==> src/rtl/mau_pkg.sv <==
// Shared definitions for mem_access_unit: default widths, FSM states, latched request.
// Latency: n/a (types and constants only).
// Backpressure: n/a.
package mau_pkg;

  localparam int DEF_DATA_W = 19;
  localparam int DEF_DEPTH  = 512;
  localparam int DEF_TAG_W  = 3;

  typedef enum logic [1:0] {
    IDLE  = 2'd0,
    ISSUE = 2'd1,
    WAIT  = 2'd2,
    RESP  = 2'd3
  } state_e;

  // Request as captured on the accept edge; ea is the wrapped effective address.
  typedef struct packed {
    logic                  write;
    logic [DEF_DATA_W-1:0] ea;
    logic [DEF_DATA_W-1:0] wdata;
    logic [DEF_TAG_W-1:0]  tag;
  } req_t;

endpackage

==> src/rtl/mau_perf_counters.sv <==
// Saturating load/store/error event counters for mem_access_unit (MAU_PERF_CNT_EN builds).
// Latency: count visible the cycle after the increment pulse.
// Backpressure: none; counters stick at all-ones instead of wrapping.
module mau_perf_counters #(
  parameter int CNT_W = 16
) (
  input  logic             clk,
  input  logic             rst_n,
  input  logic             inc_load,
  input  logic             inc_store,
  input  logic             inc_err,
  output logic [CNT_W-1:0] perf_loads,
  output logic [CNT_W-1:0] perf_stores,
  output logic [CNT_W-1:0] perf_errs
);

  // Count each event class independently, holding at the maximum value.
  always_ff @(posedge clk or negedge rst_n) begin
    if (!rst_n) begin
      perf_loads  <= '0;
      perf_stores <= '0;
      perf_errs   <= '0;
    end else begin
      if (inc_load  && (perf_loads  != '1)) perf_loads  <= perf_loads  + 1'b1;
      if (inc_store && (perf_stores != '1)) perf_stores <= perf_stores + 1'b1;
      if (inc_err   && (perf_errs   != '1)) perf_errs   <= perf_errs   + 1'b1;
    end
  end

endmodule

==> src/rtl/mem_access_unit.sv <==
// Load/store sequencer: ea = base + offset, bounds check, one memory strobe, tagged response.
// Latency: accept edge to resp_valid is 3 edges (load), 2 (store), 1 (out of range).
// Backpressure: single transaction in flight; req_ready stays low until the response is taken.
// Optional: define MAU_PERF_CNT_EN to add perf_loads/perf_stores/perf_errs counters.
module mem_access_unit
  import mau_pkg::*;
#(
  parameter int DATA_W = DEF_DATA_W,
  parameter int DEPTH  = DEF_DEPTH,
  parameter int TAG_W  = DEF_TAG_W
) (
  input  logic              clk,
  input  logic              rst_n,
  input  logic              req_valid,
  output logic              req_ready,
  input  logic              req_write,
  input  logic [DATA_W-1:0] req_base,
  input  logic [DATA_W-1:0] req_offset,
  input  logic [DATA_W-1:0] req_wdata,
  input  logic [TAG_W-1:0]  req_tag,
  output logic              resp_valid,
  input  logic              resp_ready,
  output logic              resp_write,
  output logic [DATA_W-1:0] resp_data,
  output logic [TAG_W-1:0]  resp_tag,
  output logic              resp_err,
  output logic [DATA_W-1:0] mem_addr,
  output logic [DATA_W-1:0] mem_wdata,
  output logic              mem_write,
  output logic              mem_read,
  input  logic [DATA_W-1:0] mem_rdata
`ifdef MAU_PERF_CNT_EN
  ,
  output logic [15:0]       perf_loads,
  output logic [15:0]       perf_stores,
  output logic [15:0]       perf_errs
`endif
);

  state_e            state;
  req_t              req_q;
  logic [DATA_W-1:0] ea;
  logic              accept;
  logic              ea_err;

  // Sum is truncated to DATA_W bits on purpose: a two's-complement offset wraps back into range.
  assign ea        = req_base + req_offset;
  assign ea_err    = (ea >= DATA_W'(DEPTH));
  assign req_ready = (state == IDLE);
  assign accept    = req_valid && req_ready;

  // Memory-side address/data and echoed response fields come straight from the request register.
  assign mem_addr   = req_q.ea;
  assign mem_wdata  = req_q.wdata;
  assign resp_write = req_q.write;
  assign resp_tag   = req_q.tag;

  // Sequencer: accept, strobe memory for one cycle, wait out the read latency, hold the response.
  always_ff @(posedge clk or negedge rst_n) begin
    if (!rst_n) begin
      state      <= IDLE;
      req_q      <= '0;
      mem_write  <= 1'b0;
      mem_read   <= 1'b0;
      resp_valid <= 1'b0;
      resp_err   <= 1'b0;
      resp_data  <= '0;
    end else begin
      case (state)
        IDLE: begin
          if (accept) begin
            req_q.write <= req_write;
            req_q.tag   <= req_tag;
            if (ea_err) begin
              // Out-of-range: answer at once, leave the memory address bus untouched.
              resp_valid <= 1'b1;
              resp_err   <= 1'b1;
              resp_data  <= '0;
              state      <= RESP;
            end else begin
              req_q.ea    <= ea;
              req_q.wdata <= req_wdata;
              mem_write   <= req_write;
              mem_read    <= !req_write;
              state       <= ISSUE;
            end
          end
        end
        ISSUE: begin
          mem_write <= 1'b0;
          mem_read  <= 1'b0;
          resp_err  <= 1'b0;
          if (req_q.write) begin
            resp_data  <= '0;
            resp_valid <= 1'b1;
            state      <= RESP;
          end else begin
            state <= WAIT;
          end
        end
        WAIT: begin
          // Memory output register was loaded on the ISSUE edge.
          resp_data  <= mem_rdata;
          resp_valid <= 1'b1;
          state      <= RESP;
        end
        RESP: begin
          if (resp_ready) begin
            resp_valid <= 1'b0;
            state      <= IDLE;
          end
        end
        default: state <= IDLE;
      endcase
    end
  end

`ifdef MAU_PERF_CNT_EN
  mau_perf_counters #(
    .CNT_W(16)
  ) u_perf (
    .clk        (clk),
    .rst_n      (rst_n),
    .inc_load   (accept && !ea_err && !req_write),
    .inc_store  (accept && !ea_err && req_write),
    .inc_err    (accept && ea_err),
    .perf_loads (perf_loads),
    .perf_stores(perf_stores),
    .perf_errs  (perf_errs)
  );
`endif

endmodule
==> config.mk <==
export PLATFORM = ihp-sg13g2
export DESIGN_NAME = mem_access_unit
export DESIGN_NICKNAME = d
export VERILOG_FILES = /design/src/rtl/mau_pkg.sv /design/src/rtl/mau_perf_counters.sv /design/src/rtl/mem_access_unit.sv
export SDC_FILE = /design/constraint.sdc
export NUM_CORES = 1
export LEC_CHECK = 0
export BUFFER_PORTS_ARGS = -buffer_cell sg13g2_buf_4
export CAP_MARGIN = 20
export CORE_ASPECT_RATIO = 0.9
export CORE_MARGIN = 25
export CORE_UTILIZATION = 40
export CTS_BUF_LIST = sg13g2_buf_4 sg13g2_buf_8
export CTS_CLUSTER_SIZE = 6
export DETAILED_ROUTE_END_ITERATION = 16
export GPL_TIMING_DRIVEN = 0
export MAX_ROUTING_LAYER = Metal4
export PLACE_DENSITY = 0.66
export SETUP_SLACK_MARGIN = 0.3
export SYNTH_ARGS = -nofsm -noshare
export SYNTH_HDL_FRONTEND = slang
export SYNTH_SLANG_ARGS = --single-unit
==> constraint.sdc <==
create_clock -name clk -period 3.5 [get_ports clk]
set_input_delay 0.35 -clock clk [delete_from_list [all_inputs] [get_ports clk]]
set_output_delay 0.35 -clock clk [all_outputs]
set_load 0.02 [all_outputs]
Yosys cells after proc, flatten, opt, wreduce, memory -nomap -nowiden

Index checks and enable logic that the tools add are counted.

Flip-flop bits (word level): 67
Bits of input ports: 84
Output and inout bits: 66
Word-level logic and storage cells: 54

Add/sub/neg operators: 1
$lt $le $gt $ge: 1
Equal/unequal tests: 8
Mux-type cells: 21
Bitwise logic cells: 1
Reductions and logical operators: 12

Operator list:

| kind                                                                     | number |
|---|---|
| 19-bit 2-to-1 mux                                                        | 3 |
| 19-bit one-hot mux with 3 select lines                                   | 1 |
| 19-bit adder                                                             | 1 |
| 19-bit by 10-bit >= comparator with 1-bit output (second input constant) | 1 |
| 1-bit 2-to-1 mux                                                         | 9 |
| 3-bit AND reduction                                                      | 3 |
| 2-bit one-hot mux with 4 select lines                                    | 1 |
| 4-bit AND reduction                                                      | 2 |
| 2-bit 2-to-1 mux                                                         | 3 |
| 2-bit inequality test (second input constant)                            | 3 |
| 1-bit one-hot mux with 2 select lines                                    | 3 |
| 2-bit == test (second input constant)                                    | 2 |
| 2-bit by 1-bit inequality test with 1-bit output (second input constant) | 2 |
| 1-bit one-hot mux with 4 select lines                                    | 1 |
| 2-bit AND reduction                                                      | 2 |
| 3-bit nonzero test                                                       | 1 |
| 2-bit by 1-bit == test with 1-bit output (second input constant)         | 1 |
| 2-bit zero test                                                          | 1 |
| 2-bit nonzero test                                                       | 1 |
| 1-bit logical AND                                                        | 1 |
| 1-bit zero test                                                          | 1 |
| 1-bit NOT                                                                | 1 |

Longest topological paths before layout

Gate-level depths: netlist of the first run.

Depth in word-level cells: 5
Mapped depth: 15
Mapped depth without buffers: 10

Worst setup path before layout of the first run

OpenSTA, ideal clock, no wires.

Path kind: in2reg
Start: input port req_offset[0]
End: register req_q (netlist bit mem_addr[0])
Library setup time: 0.122 ns
Arrival time: 2.028 ns
Required time: 3.378 ns
Setup slack: 1.350 ns
Stages: 14
Buffers on the path: 4
Cell sequence: nand3_1 -> a221oi_1 -> a221oi_1 -> buf_2 -> a21oi_2 -> a221oi_1 -> o21ai_1 -> a21o_1 -> nand4_1 -> buf_4 -> nor3_2 -> buf_8 -> buf_16 -> mux2_1

Cells in the longest elaborated chain, start to end: 4

RTL lines:

| element                                          | RTL line              | text |
|---|---|---|
| start, declared                                  | mem_access_unit.sv:18 | `input logic [DATA_W-1:0] req_offset,` |
| 19-bit adder (*)                                 | mem_access_unit.sv:47 | `assign ea = req_base + req_offset;` |
| 19-bit by 10-bit >= comparator with 1-bit output | mem_access_unit.sv:48 | `assign ea_err = (ea >= DATA_W'(DEPTH));` |
| 1-bit NOT (no source line)                       | --                    |  |
| 3-bit AND reduction (no source line)             | --                    |  |
| end, declared                                    | mem_access_unit.sv:41 | `req_t req_q;` |

Mark *: on every way between the ends. The rest lies on a longest branch, timed or not.
A chain may end at the register's enable or synchronous reset.

Worst setup path after layout of the first run

Start: input port req_offset[0]
End: register req_q (netlist bit mem_addr[4])

Same word-level chain as after synthesis.

==> out/qor.txt, run 1 <==
Starting Density -> 41.1%
Final Skew -> 0.00285 ns
Pre-CTS WS -> 0.334 ns
Net Sw Power -> 658 uW
Part of the power in the clock network -> 22.5%
Mapped cell area -> 0.00677 mm2
Initial antenna violation count -> 0
Top post-synthesis cells by area -> dfrbpq_1 (48%), mux2_1 (8.0%), o21ai_1 (5.9%)
Core area -> 0.0165 mm2
Cell Int Power -> 1.92 mW
Switching share of power -> 25.5%
Pre-antenna DRT Iters -> 4
Slew margin rel. -> 89.4%
Die H -> 173 um
Final cycle utilization of the critical path -> 78.4%
Fin. Hold Viols -> 0
Setup TNS -> 0 ns
Final WL -> 16.8 mm
Maximum vdd drop -> 0.00725 V
Vias in the first global route -> 3644
Final net count -> 668
Least-Margin Pin Slew -> 0.265 ns
R2R setup slack -> 1.65 ns
Vias -> 3416
Post-Syn Instances -> 400
Final Util -> 57.3%
Global placement routability congestion -> 0.701
CTS tree -> built
First-pass GRT wire length -> 25.5 mm
Full die area -> 0.0325 mm2
Final non-filler cell total -> 595
Die Wd -> 187 um
TAP cells -> 0
Area leader, netlist -> dfrbpq_1
I/O pin cnt -> 150
WL/cell -> 28.2 um
Pins over their fanout limit -> 1
Setup bufs post-CTS -> 0
Register area share after synthesis -> 48.5%
Clk buf depth -> 2
Post-CTS Hold Buffers -> 0
Ys Warns -> 1
Hold WC Path Type -> in -> reg
# placed instances -> 565
Share of cells above drive strength 1 -> 28.4%
CP Capture Type -> flip-flop
RSZ-0062 raised after global routing -> false
Skew-Pair Late Insertion Delay -> 0.33 ns
Count of different cell masters after synthesis -> 31
Crit path time final -> 2.74 ns
Failing checks -> max-fanout violations
Status -> finished, violations left
WS Path Type -> in -> reg
Pwr dens -> 273 mW/mm2
CP Launch Type -> input pin
CTS root buf -> buf_4
Iter 0 DRT Violations -> 152
Gr usage total -> 9.60%
Final Slew Violations -> 0
Largest net degree at the start of global routing -> 17
Clock-pin slew on the worst setup and hold paths -> 0.03 ns
Syn nets -> 484
Post-CTS Resized -> 0
Inserted Diodes -> 0
Worst-path maximum fanout -> 8
Via density -> 5.74
Clock sink total -> 67
Gate power share -> 26.4%
Cts bufs inserted -> 17
Total power -> 2.58 mW
Number of remaining DRC errors -> 0
Worst EP arrival -> 2.96 ns
H-tree Lvls -> 4
Dpl hpwl -> 14.1 mm
Area Growth Syn to Fin -> 39.6%
DRT antenna net count -> 0
# setup viols final -> 0
Count of input and output buffers -> 141
Setup ws final -> 0.756 ns
Mean Syn Cell Area -> 16.9 um2
Row Count -> 32
Max-cap violations -> 0
Max Fclk -> 364 MHz
GRT overflow -> 0
Worst Path Required -> 3.72 ns
Register bit total from synthesis -> 67
Top-area cell type share of the netlist area -> 48.5%
Sequential share of power -> 51.1%
Leakage -> 511 nW
[registers in the layout, summed over array words and instances, names as in the netlist]
register / flops
resp_err: 1
resp_write: 1
mem_addr: 19
mem_wdata: 19
resp_tag: 3
mem_read: 1
resp_valid: 1
mem_write: 1
resp_data: 19
state: 2
[layout make-up]
class	count	area, um2
clock buffers	17	392
flip-flops and latches	67	3280
inverters	19	103
fillers	902	7040
clock inverters	13	70.8
repair buffers	165	2220
plain buffers	27	283
multi-input cells	287	3100
[metrics by stage]
step                hold slack [ns]  cell area, um2
finish                        0.212            9450
global route                  0.186            9450
CTS                           0.202            9450
detailed placement            0.270            8990
global placement              0.268            8820
floorplan                     0.320            6770
[cell usage after synthesis, drive strengths merged]
master	instances
dfrbpq	67
o21ai	44
nand2	34
mux2	30
buf	27
a22oi	25
nor2	25
a21oi	20
inv	19
nand3	15
xnor2	14
nor2b	13
xor2	13
a21o	10
and2	8
nor3	8
nand2b	7
a221oi	6
and3	5
and4	2
nand4	2
nor4	2
or3	2
nand3b	1
or4	1
[worst max-delay path, stage by stage]
cell	delay, ns
buf_4	0.07
nand3_1	0.12
a221oi_1	0.22
a221oi_1	0.13
buf_2	0.12
a21oi_2	0.15
a221oi_1	0.14
o21ai_1	0.20
a21o_1	0.17
nand4_1	0.10
buf_4	0.12
nor3_2	0.16
buf_8	0.12
buf_1	0.23
buf_16	0.14
buf_1	0.21
mux2_1	0.21
[cell usage in the layout (no fill, tap or decap), types with 10 or more instances in the layout]
cell type  netlist  routed
nor2b_1         13      13
dfrbpq_1        67      67
nand3_1         15      15
o21ai_1         44      44
a22oi_1         25      25
nand2_1         34      34
a21oi_1         18      18
inv_1           19      32
xor2_1          13      13
buf_8            1      17
xnor2_1         14      14
nor2_1          25      25
mux2_1          30      30
buf_1           19      43
buf_4            4     146
a21o_1          10      10
[power groups by stage]
stage / logic, mW / registers (mW) / clock network (mW)
finish: 0.680 / 1.32 / 0.580
global route: 0.745 / 1.33 / 0.628
CTS: 0.688 / 1.32 / 0.591
detailed placement: 0.683 / 1.33 / 0
global placement: 0.651 / 1.32 / 0
floorplan: 0.264 / 1.39 / 0
[cells by family (layout without fill, tap and decap cells)]
logic type / Yosys count / in the layout / synth area share [%]
buf+inv: 46 / 241 / 5.71
simple gates: 125 / 125 / 16.1
mux: 30 / 30 / 8.04
flops: 67 / 67 / 48.5
compound gates: 105 / 105 / 15.9
xor+xnor: 27 / 27 / 5.79
[routing by layer]
metal	GRT usage (%)	vias to the layer above	routed length (um)	part of all wire [%]
Metal1	-	1831	-	-
Metal2	16.6	1544	8610	51
Metal3	11.7	41	8000	48
Metal4	0	0	154	0.92
Metal5	-	-	0	0
[worst paths after layout]
kind | startpoint | end | depth (start not counted)
max | req_offset[0] | mem_addr[4]$_DFFE_PN0P_ | 17
min | req_wdata[14] | mem_wdata[14]$_DFFE_PN0P_ | 2
max reg2reg | state[1]$_DFFE_PN0P_ | mem_addr[4]$_DFFE_PN0P_ | 9
min reg2reg | mem_addr[18]$_DFFE_PN0P_ | mem_addr[18]$_DFFE_PN0P_ | 1
max in group asynchronous | rst_n | resp_data[14]$_DFFE_PN0P_ | 3
min in group asynchronous | rst_n | resp_err$_DFFE_PN0P_ | 2
(Power assumes the default switching activity.)
==> run 2, diff against run 1 <==
--- a/config.mk
+++ b/config.mk
@@ -5,6 +5,7 @@
 export SDC_FILE = /design/constraint.sdc
 export NUM_CORES = 1
 export LEC_CHECK = 0
+export ABC_AREA = 1
 export BUFFER_PORTS_ARGS = -buffer_cell sg13g2_buf_4
 export CAP_MARGIN = 20
 export CORE_ASPECT_RATIO = 0.9
@@ -15,7 +16,7 @@
 export DETAILED_ROUTE_END_ITERATION = 16
 export GPL_TIMING_DRIVEN = 0
 export MAX_ROUTING_LAYER = Metal4
-export PLACE_DENSITY = 0.66
+export PLACE_DENSITY = 0.67
 export SETUP_SLACK_MARGIN = 0.3
 export SYNTH_ARGS = -nofsm -noshare
 export SYNTH_HDL_FRONTEND = slang
==> constraint.sdc (replaced) <==
create_clock -name clk -period 2.85 [get_ports clk]
set_input_delay 0.285 -clock clk [delete_from_list [all_inputs] [get_ports clk]]
set_output_delay 0.285 -clock clk [all_outputs]
set_load 0.02 [all_outputs]
==> out/qor.txt, run 2 <==
Cts bufs inserted -> 17 (unchanged)
R2R setup slack -> 1.41 ns (-0.24 ns)
# placed instances -> 587 (+3.9%)
Mean Syn Cell Area -> 15.2 um2 (-10%)
Worst stage delay on the critical path -> 0.14 ns (-0.09 ns)
Worst EP arrival -> 2.52 ns (-0.44 ns)
Vias in the first global route -> 3360 (-7.8%)
Via density -> 5.09 (-11%)
First-pass GRT wire length -> 22.7 mm (-11%)
Vias -> 3162 (-7.4%)
Gr usage total -> 9.21% (-0.39 points)
RSZ-0062 raised after global routing -> false
Crit. path cell count -> 30 (+13)
Full die area -> 0.0309 mm2 (-4.9%)
Final Skew -> 0.00458 ns (+0.00173 ns)
Skew-Pair Late Insertion Delay -> 0.33 ns (about the same)
Area Growth Syn to Fin -> 45.5%
Switching share of power -> 23.9% (-1.6 points)
Footprint of the multi-input gates -> 0.00261 mm2 (-16%)
Count of input and output buffers -> 149 (+5.7%)
Die Wd -> 182 um (-2.5%)
Routed wl Metal4 -> 76 um (-51%)
Gate power share -> 25.5% (-0.9 points)
Crit path time final -> 2.33 ns
Commonest non-fill, non-tap cell in the layout -> buf_4
Clk buf depth -> 2 (unchanged)
Least-Margin Pin Slew -> 0.260 ns (-0.00545 ns)
CP Launch Type -> input pin
Post-CTS Hold Buffers -> 0 (unchanged)
WL/cell -> 24.4 um (-13%)
Ys flop type -> dfrbpq_1
Largest net degree at the start of global routing -> 17 (unchanged)
Buf/Inv on CP -> 4 (-3)
Core area -> 0.0154 mm2 (-6.5%)
Share of cells above drive strength 1 -> 35.7% (+7.3 points)
Hold Crit Depth -> 3 (+1)
Row Count -> 31 (-3.1%)
Top-area cell type share of the netlist area -> 52.0% (+3.5 points)
Worst R2R End -> mem_wdata[5]$_DFFE_PN0P_
# fillers -> 857 (-5.0%)
Final net count -> 694 (+3.9%)
Cell Int Power -> 2.28 mW (+19%)
WS Path Type -> in -> reg
Inserted Diodes -> 0 (unchanged)
TAP cells -> 0 (unchanged)
Part of the power in the clock network -> 23.3% (+0.8 points)
Initial antenna violation count -> 0 (unchanged)
Starting Density -> 40.9% (-0.11 points)
Register area -> 0.00328 mm2 (unchanged)
R2R depth -> 8 (-1)
CP max stage cell -> buf_2
Failing checks -> max-fanout violations
Final Slew Violations -> 0 (unchanged)
Metal2 WL -> 8.01 mm (-7.0%)
Iter 0 DRT Violations -> 105 (-31%)
H-tree Lvls -> 4 (unchanged)
Pre-antenna DRT Iters -> 4 (unchanged)
Mapped cell area -> 0.00631 mm2 (-6.8%)
Number of remaining DRC errors -> 0 (unchanged)
Top post-synthesis cells by area -> dfrbpq_1 (52%), nand2_1 (14%), nand2_2 (5.0%)
Worst-path maximum fanout -> 8 (unchanged)
Worst Path Required -> 3.05 ns (-0.67 ns)
Dpl hpwl -> 12.8 mm (-9.0%)
Top cells by count, synth -> nand2_1 (120), dfrbpq_1 (67), inv_1 (46)
Final WL -> 15.2 mm (-9.5%)
Top cell family by delay on the critical path -> simple AND/OR/NAND/NOR gates
Hold WC Path Type -> in -> reg
Status -> finished, violations left
Pins over their fanout limit -> 1 (unchanged)
CTS tree -> built
Setup ws final -> 0.525 ns (-0.232 ns)
Register area share after synthesis -> 52.0% (+3.5 points)
Sequential share of power -> 51.2% (about the same)
Max-cap violations -> 0 (unchanged)
Total power -> 2.99 mW (+16%)
Clock sink total -> 67 (unchanged)
CP Capture Type -> flip-flop
Routed wl Metal3 -> 7.09 mm (-11%)
Net Sw Power -> 717 uW (+8.9%)
Leakage -> 459 nW (-10%)
Maximum vdd drop -> 0.00485 V (-33%)
Count of different cell masters after synthesis -> 21 (-32%)
Reg2Reg Launch Point -> state[1]$_DFFE_PN0P_
Worst path most repeated cell -> nand2_2
DRT antenna net count -> 0 (unchanged)
Final cycle utilization of the critical path -> 81.6%
I/O pin cnt -> 150 (unchanged)
Global placement routability congestion -> 0.720 (+2.6%)
Most frequent cells in the layout -> buf_4 (153), nand2_1 (117), dfrbpq_1 (67), inv_1 (59), nand2_2 (32)
Max Fclk -> 430 MHz
Pre-CTS WS -> -0.131 ns (-0.465 ns)
Area leader, netlist -> dfrbpq_1
Final non-filler cell total -> 621 (+4.4%)
Ys Warns -> 1 (unchanged)
GRT overflow -> 0 (unchanged)
Slew margin rel. -> 89.6% (+0.22 points)
Post-Syn Instances -> 416 (+4.0%)
Syn nets -> 500 (+3.3%)
Clock-pin slew on the worst setup and hold paths -> 0.03 ns (about the same)
Die H -> 169 um (-2.5%)
CTS root buf -> buf_4
Pwr dens -> 326 mW/mm2 (+20%)
Hold EP -> mem_wdata[11]$_DFFE_PN0P_
# setup viols final -> 0 (unchanged)
Hold wc startpoint -> req_wdata[11]
Fin. Hold Viols -> 0 (unchanged)
Count leader, synth -> nand2_1
Register bit total from synthesis -> 67 (unchanged)
run 2: cell types whose count changed after synthesis, moves of 7 or more:
cell	delta
a21o_1	-9
a22oi_1	-25
and2_1	-7
buf_1	-18
inv_1	+27
mux2_1	-27
nand2_1	+86
nand2_2	+29
nor3_1	-7
o21ai_1	-13
or2_1	+10
run 2: final cells by class:
cell class,instances,share of cell area [%]
clock buffer,17,4.27
multi-input combinational,293,28.5
sequential,67,35.7
buffer,10,1.92
timing repair buffer,175,26.1
inverter,46,2.73
clock inverter,13,0.771
run 2: layer usage:
layer   part of all wire, %  GRT usage [%]  up-vias
Metal1                    -              -     1735
Metal2                   53           16.0     1407
Metal3                   47           11.1       20
Metal4                 0.50              0        0
Metal5                    0              -        -
run 2: power by group through the flow:
stage	Sequential, mW	Combinational (mW)	Clock [mW]
floorplan	1.61	0.324	0
finish	1.53	0.764	0.699
detailed placement	1.54	0.761	0
global placement	1.54	0.735	0
global route	1.55	0.839	0.754
CTS	1.53	0.763	0.716
run 2: cells by family after synthesis:
| group | count (synthesis) | share of synthesized area, % |
|---|---|---|
| flip-flops | 67 | 52.0 |
| AND/OR/NAND/NOR | 224 | 29.3 |
| AO/OA/AOI/OAI | 48 | 6.96 |
| XOR/XNOR | 18 | 4.14 |
| multiplexers | 3 | 0.863 |
| buffers and inverters | 56 | 6.76 |
run 2: tightest hold or removal path, delay by kind of cell:
kind | cells | cell delay (ns)
compound gates | 1 | 0.04
buf+inv | 1 | 0.06
simple gates | 1 | 0.03
run 2: how the worst max path moves through the flow:
stage	from	endpoint	slack (ns)
global placement	req_offset[0]	resp_data[3]$_DFFE_PN0P_	0.32
global route	req_offset[0]	mem_wdata[5]$_DFFE_PN0P_	0.31
CTS	req_offset[0]	mem_addr[2]$_DFFE_PN0P_	0.31
finish	req_offset[0]	mem_wdata[5]$_DFFE_PN0P_	0.52
detailed placement	req_offset[0]	mem_addr[8]$_DFFE_PN0P_	-0.13
floorplan	req_offset[0]	resp_data[10]$_DFFE_PN0P_	0.68
run 2: per-stage QoR:
step,hold WS [ns],TNS [ns],util [%],cell area [um2]
4_1_cts,0.103,0,59.0,9100
3_3_place_gp,0.268,0,55.0,8470
6_report,0.121,0,59.6,9180
3_5_place_dp,0.269,-1.68,56.0,8630
2_1_floorplan,0.320,0,-,6310
5_1_grt,0.0821,0,59.6,9180
run 2: what timing repair did:
item	CTS	global route
setup endpoints to repair	16	50
resized for setup	1	16
setup buffers	0	4
pin swaps	0	4
==> run 3, diff against run 2 <==
--- a/config.mk
+++ b/config.mk
@@ -16,7 +16,7 @@
 export DETAILED_ROUTE_END_ITERATION = 16
 export GPL_TIMING_DRIVEN = 0
 export MAX_ROUTING_LAYER = Metal4
-export PLACE_DENSITY = 0.67
+export PLACE_DENSITY = 0.7
 export SETUP_SLACK_MARGIN = 0.3
 export SYNTH_ARGS = -nofsm -noshare
 export SYNTH_HDL_FRONTEND = slang
==> constraint.sdc (replaced) <==
create_clock -name clk -period 1.9 [get_ports clk]
set_input_delay 0.19 -clock clk [delete_from_list [all_inputs] [get_ports clk]]
set_output_delay 0.19 -clock clk [all_outputs]
set_load 0.02 [all_outputs]
==> out/qor.txt, run 3 (same netlist as run 2, synthesis figures left out) <==
Final Skew -> 0.00352 ns (-0.00106 ns)
CP Capture Type -> flip-flop
Dpl hpwl -> 13.0 mm (+1.7%)
CP Launch Type -> input pin
Slew margin rel. -> 89.5% (-0.12 points)
Total power -> 4.93 mW (+65%)
GR Layer Usage Metal2 -> 22.2% (+6.2 points)
Final Util -> 72.3% (+13 points)
Worst stage delay on the critical path -> 0.10 ns (-0.04 ns)
Setup ws final -> -0.581 ns (-1.11 ns)
First-pass GRT wire length -> 28.9 mm (+28%)
GRT overflow -> 0 (unchanged)
Hold wc startpoint -> req_wdata[6]
Commonest non-fill, non-tap cell in the layout -> buf_4
Starting Density -> 40.9% (unchanged)
Crit path time final -> 2.48 ns
Via density -> 5.29 (+4.0%)
Worst path most repeated cell -> buf_1
Worst-path maximum fanout -> 2 (-6)
Setup TNS -> -27.02 ns (-27.02 ns)
I/O pin cnt -> 150 (unchanged)
Final cycle utilization of the critical path -> 131%
Failing checks -> max-fanout violations, negative setup slack
Gr usage total -> 11.7% (+2.5 points)
Largest net degree at the start of global routing -> 17 (unchanged)
Maximum vdd drop -> 0.0163 V (+240%)
Core area -> 0.0154 mm2 (unchanged)
Most frequent cells in the layout -> buf_4 (149), buf_1 (105), nand2_1 (80), nand2_2 (69), dfrbpq_1 (67)
Clk buf depth -> 2 (unchanged)
Clock sink total -> 67 (unchanged)
Number of remaining DRC errors -> 0 (unchanged)
Skew-Pair Late Insertion Delay -> 0.33 ns (about the same)
GRT Max-Usage Layer -> Metal2
TAP cells -> 0 (unchanged)
Hold WC Path Type -> in -> reg
Leakage -> 384 nW (-16%)
Fin. Hold Viols -> 0 (unchanged)
Die H -> 169 um (unchanged)
Cts bufs inserted -> 17 (unchanged)
Clock-pin slew on the worst setup and hold paths -> 0.03 ns (about the same)
Pwr dens -> 443 mW/mm2 (+36%)
H-tree Lvls -> 4 (unchanged)
Final WL -> 20.3 mm (+34%)
Die Wd -> 182 um (unchanged)
Vias -> 4076 (+29%)
Row Count -> 31 (unchanged)
Status -> finished, violations left
Final Slew Violations -> 0 (unchanged)
Worst Path Required -> 2.11 ns (-0.94 ns)
WS Path Type -> in -> reg
Routing usage on Metal3 -> 12.1% (+0.98 points)
Global placement routability congestion -> 0.694 (-3.6%)
CTS root buf -> buf_4
Max-cap violations -> 0 (unchanged)
Metal4 Usage GRT -> 0.701% (+0.70 points)
Pins over their fanout limit -> 1 (unchanged)
CTS tree -> built
WL/cell -> 26.3 um (+7.8%)
Area Growth Syn to Fin -> 76.7%
Count of input and output buffers -> 149 (unchanged)
# setup viols final -> 62 (+62)
Reg2Reg Launch Point -> state[0]$_DFFE_PN0P_
Max Fclk -> 403 MHz
Full die area -> 0.0309 mm2 (unchanged)
Least-Margin Pin Slew -> 0.263 ns (+0.00296 ns)
CP Launch Point -> req_offset[0]
DRT antenna net count -> 0 (unchanged)
Final net count -> 843 (+21%)
Iter 0 DRT Violations -> 295 (+180%)
Pre-antenna DRT Iters -> 4 (unchanged)
Worst EP arrival -> 2.69 ns (+0.17 ns)
Initial antenna violation count -> 0 (unchanged)
Vias in the first global route -> 4034 (+20%)
RSZ-0062 raised after global routing -> true
Share of cells above drive strength 1 -> 42.3% (+6.6 points)
Inserted Diodes -> 0 (unchanged)
Pre-CTS WS -> -0.988 ns (-0.857 ns)
CP max stage cell -> xnor2_1
==> run 3: changes by cell type in the layout (fill, tap and decap cells not counted), moves of 8 or more <==
cell,previous run,this run
a21oi_1,16,8
a21oi_2,0,8
buf_1,18,105
buf_16,0,13
buf_2,8,48
dlygate4sd3_1,0,9
nand2_1,117,80
nand2_2,32,69
==> run 3: worst max-delay path: cells and delay by family <==
family,cells,cell delay (ns)
AOI/OAI and AO/OA,1,0.08
buffers and inverters,34,2.26
and+or+nand+nor,1,0.05
xor gates and xnor gates,1,0.10
==> run 3: layout make-up <==
| cell class | count | area [um2] |
|---|---|---|
| fill | 684 | 4260 |
| timing repair buffer | 324 | 4060 |
| sequential | 67 | 3280 |
| multi-input combinational | 293 | 2810 |
| clock buffer | 17 | 392 |
| buffer | 10 | 285 |
| inverter | 46 | 250 |
| clock inverter | 13 | 70.8 |
==> run 3: what timing repair did <==
action,in CTS,in global routing
endpoints found under the setup margin,62,62
hold endpoints to repair,0,9
pin swaps,14,18
cloned,0,0
resized for setup,79,67
setup buffers,135,9
hold buffers,0,9
==> run 3: stage by stage <==
stage                     hold WS, ns  area, um2  instances
final                          0.0144      11100        770
after CTS                     0.00226      10700        752
after floorplan                 0.287       6330        416
after detailed placement        0.270       8650        587
after global placement          0.268       8490        565
after global routing         -0.00530      11100        770
==> run 3: report_power, final <==
part	internal, mW	switching (mW)
Combinational	0.833	0.713
Clock	0.654	0.429
Sequential	2.19	0.111
==> run 3: worst paths after layout <==
| kind | to | slack [ns] | cells after the start |
|---|---|---|---|
| setup / recovery | mem_addr[1]$_DFFE_PN0P_ | -0.58 | 37 |
| hold / removal | mem_wdata[6]$_DFFE_PN0P_ | 0.01 | 3 |
| setup reg to reg | mem_addr[1]$_DFFE_PN0P_ | 0.45 | 8 |
| hold reg to reg | mem_addr[10]$_DFFE_PN0P_ | 0.28 | 1 |
| max in group asynchronous | mem_addr[17]$_DFFE_PN0P_ | 1.09 | 4 |
| min in group asynchronous | mem_wdata[18]$_DFFE_PN0P_ | 0.41 | 3 |
==> run 3: per-layer routing <==
| metal | routed length (um) | vias up | share of wire, % |
|---|---|---|---|
| Metal1 | - | 2043 | - |
| Metal2 | 11300 | 1878 | 55 |
| Metal3 | 7980 | 155 | 39 |
| Metal4 | 1060 | 0 | 5.2 |
| Metal5 | 0 | - | 0 |
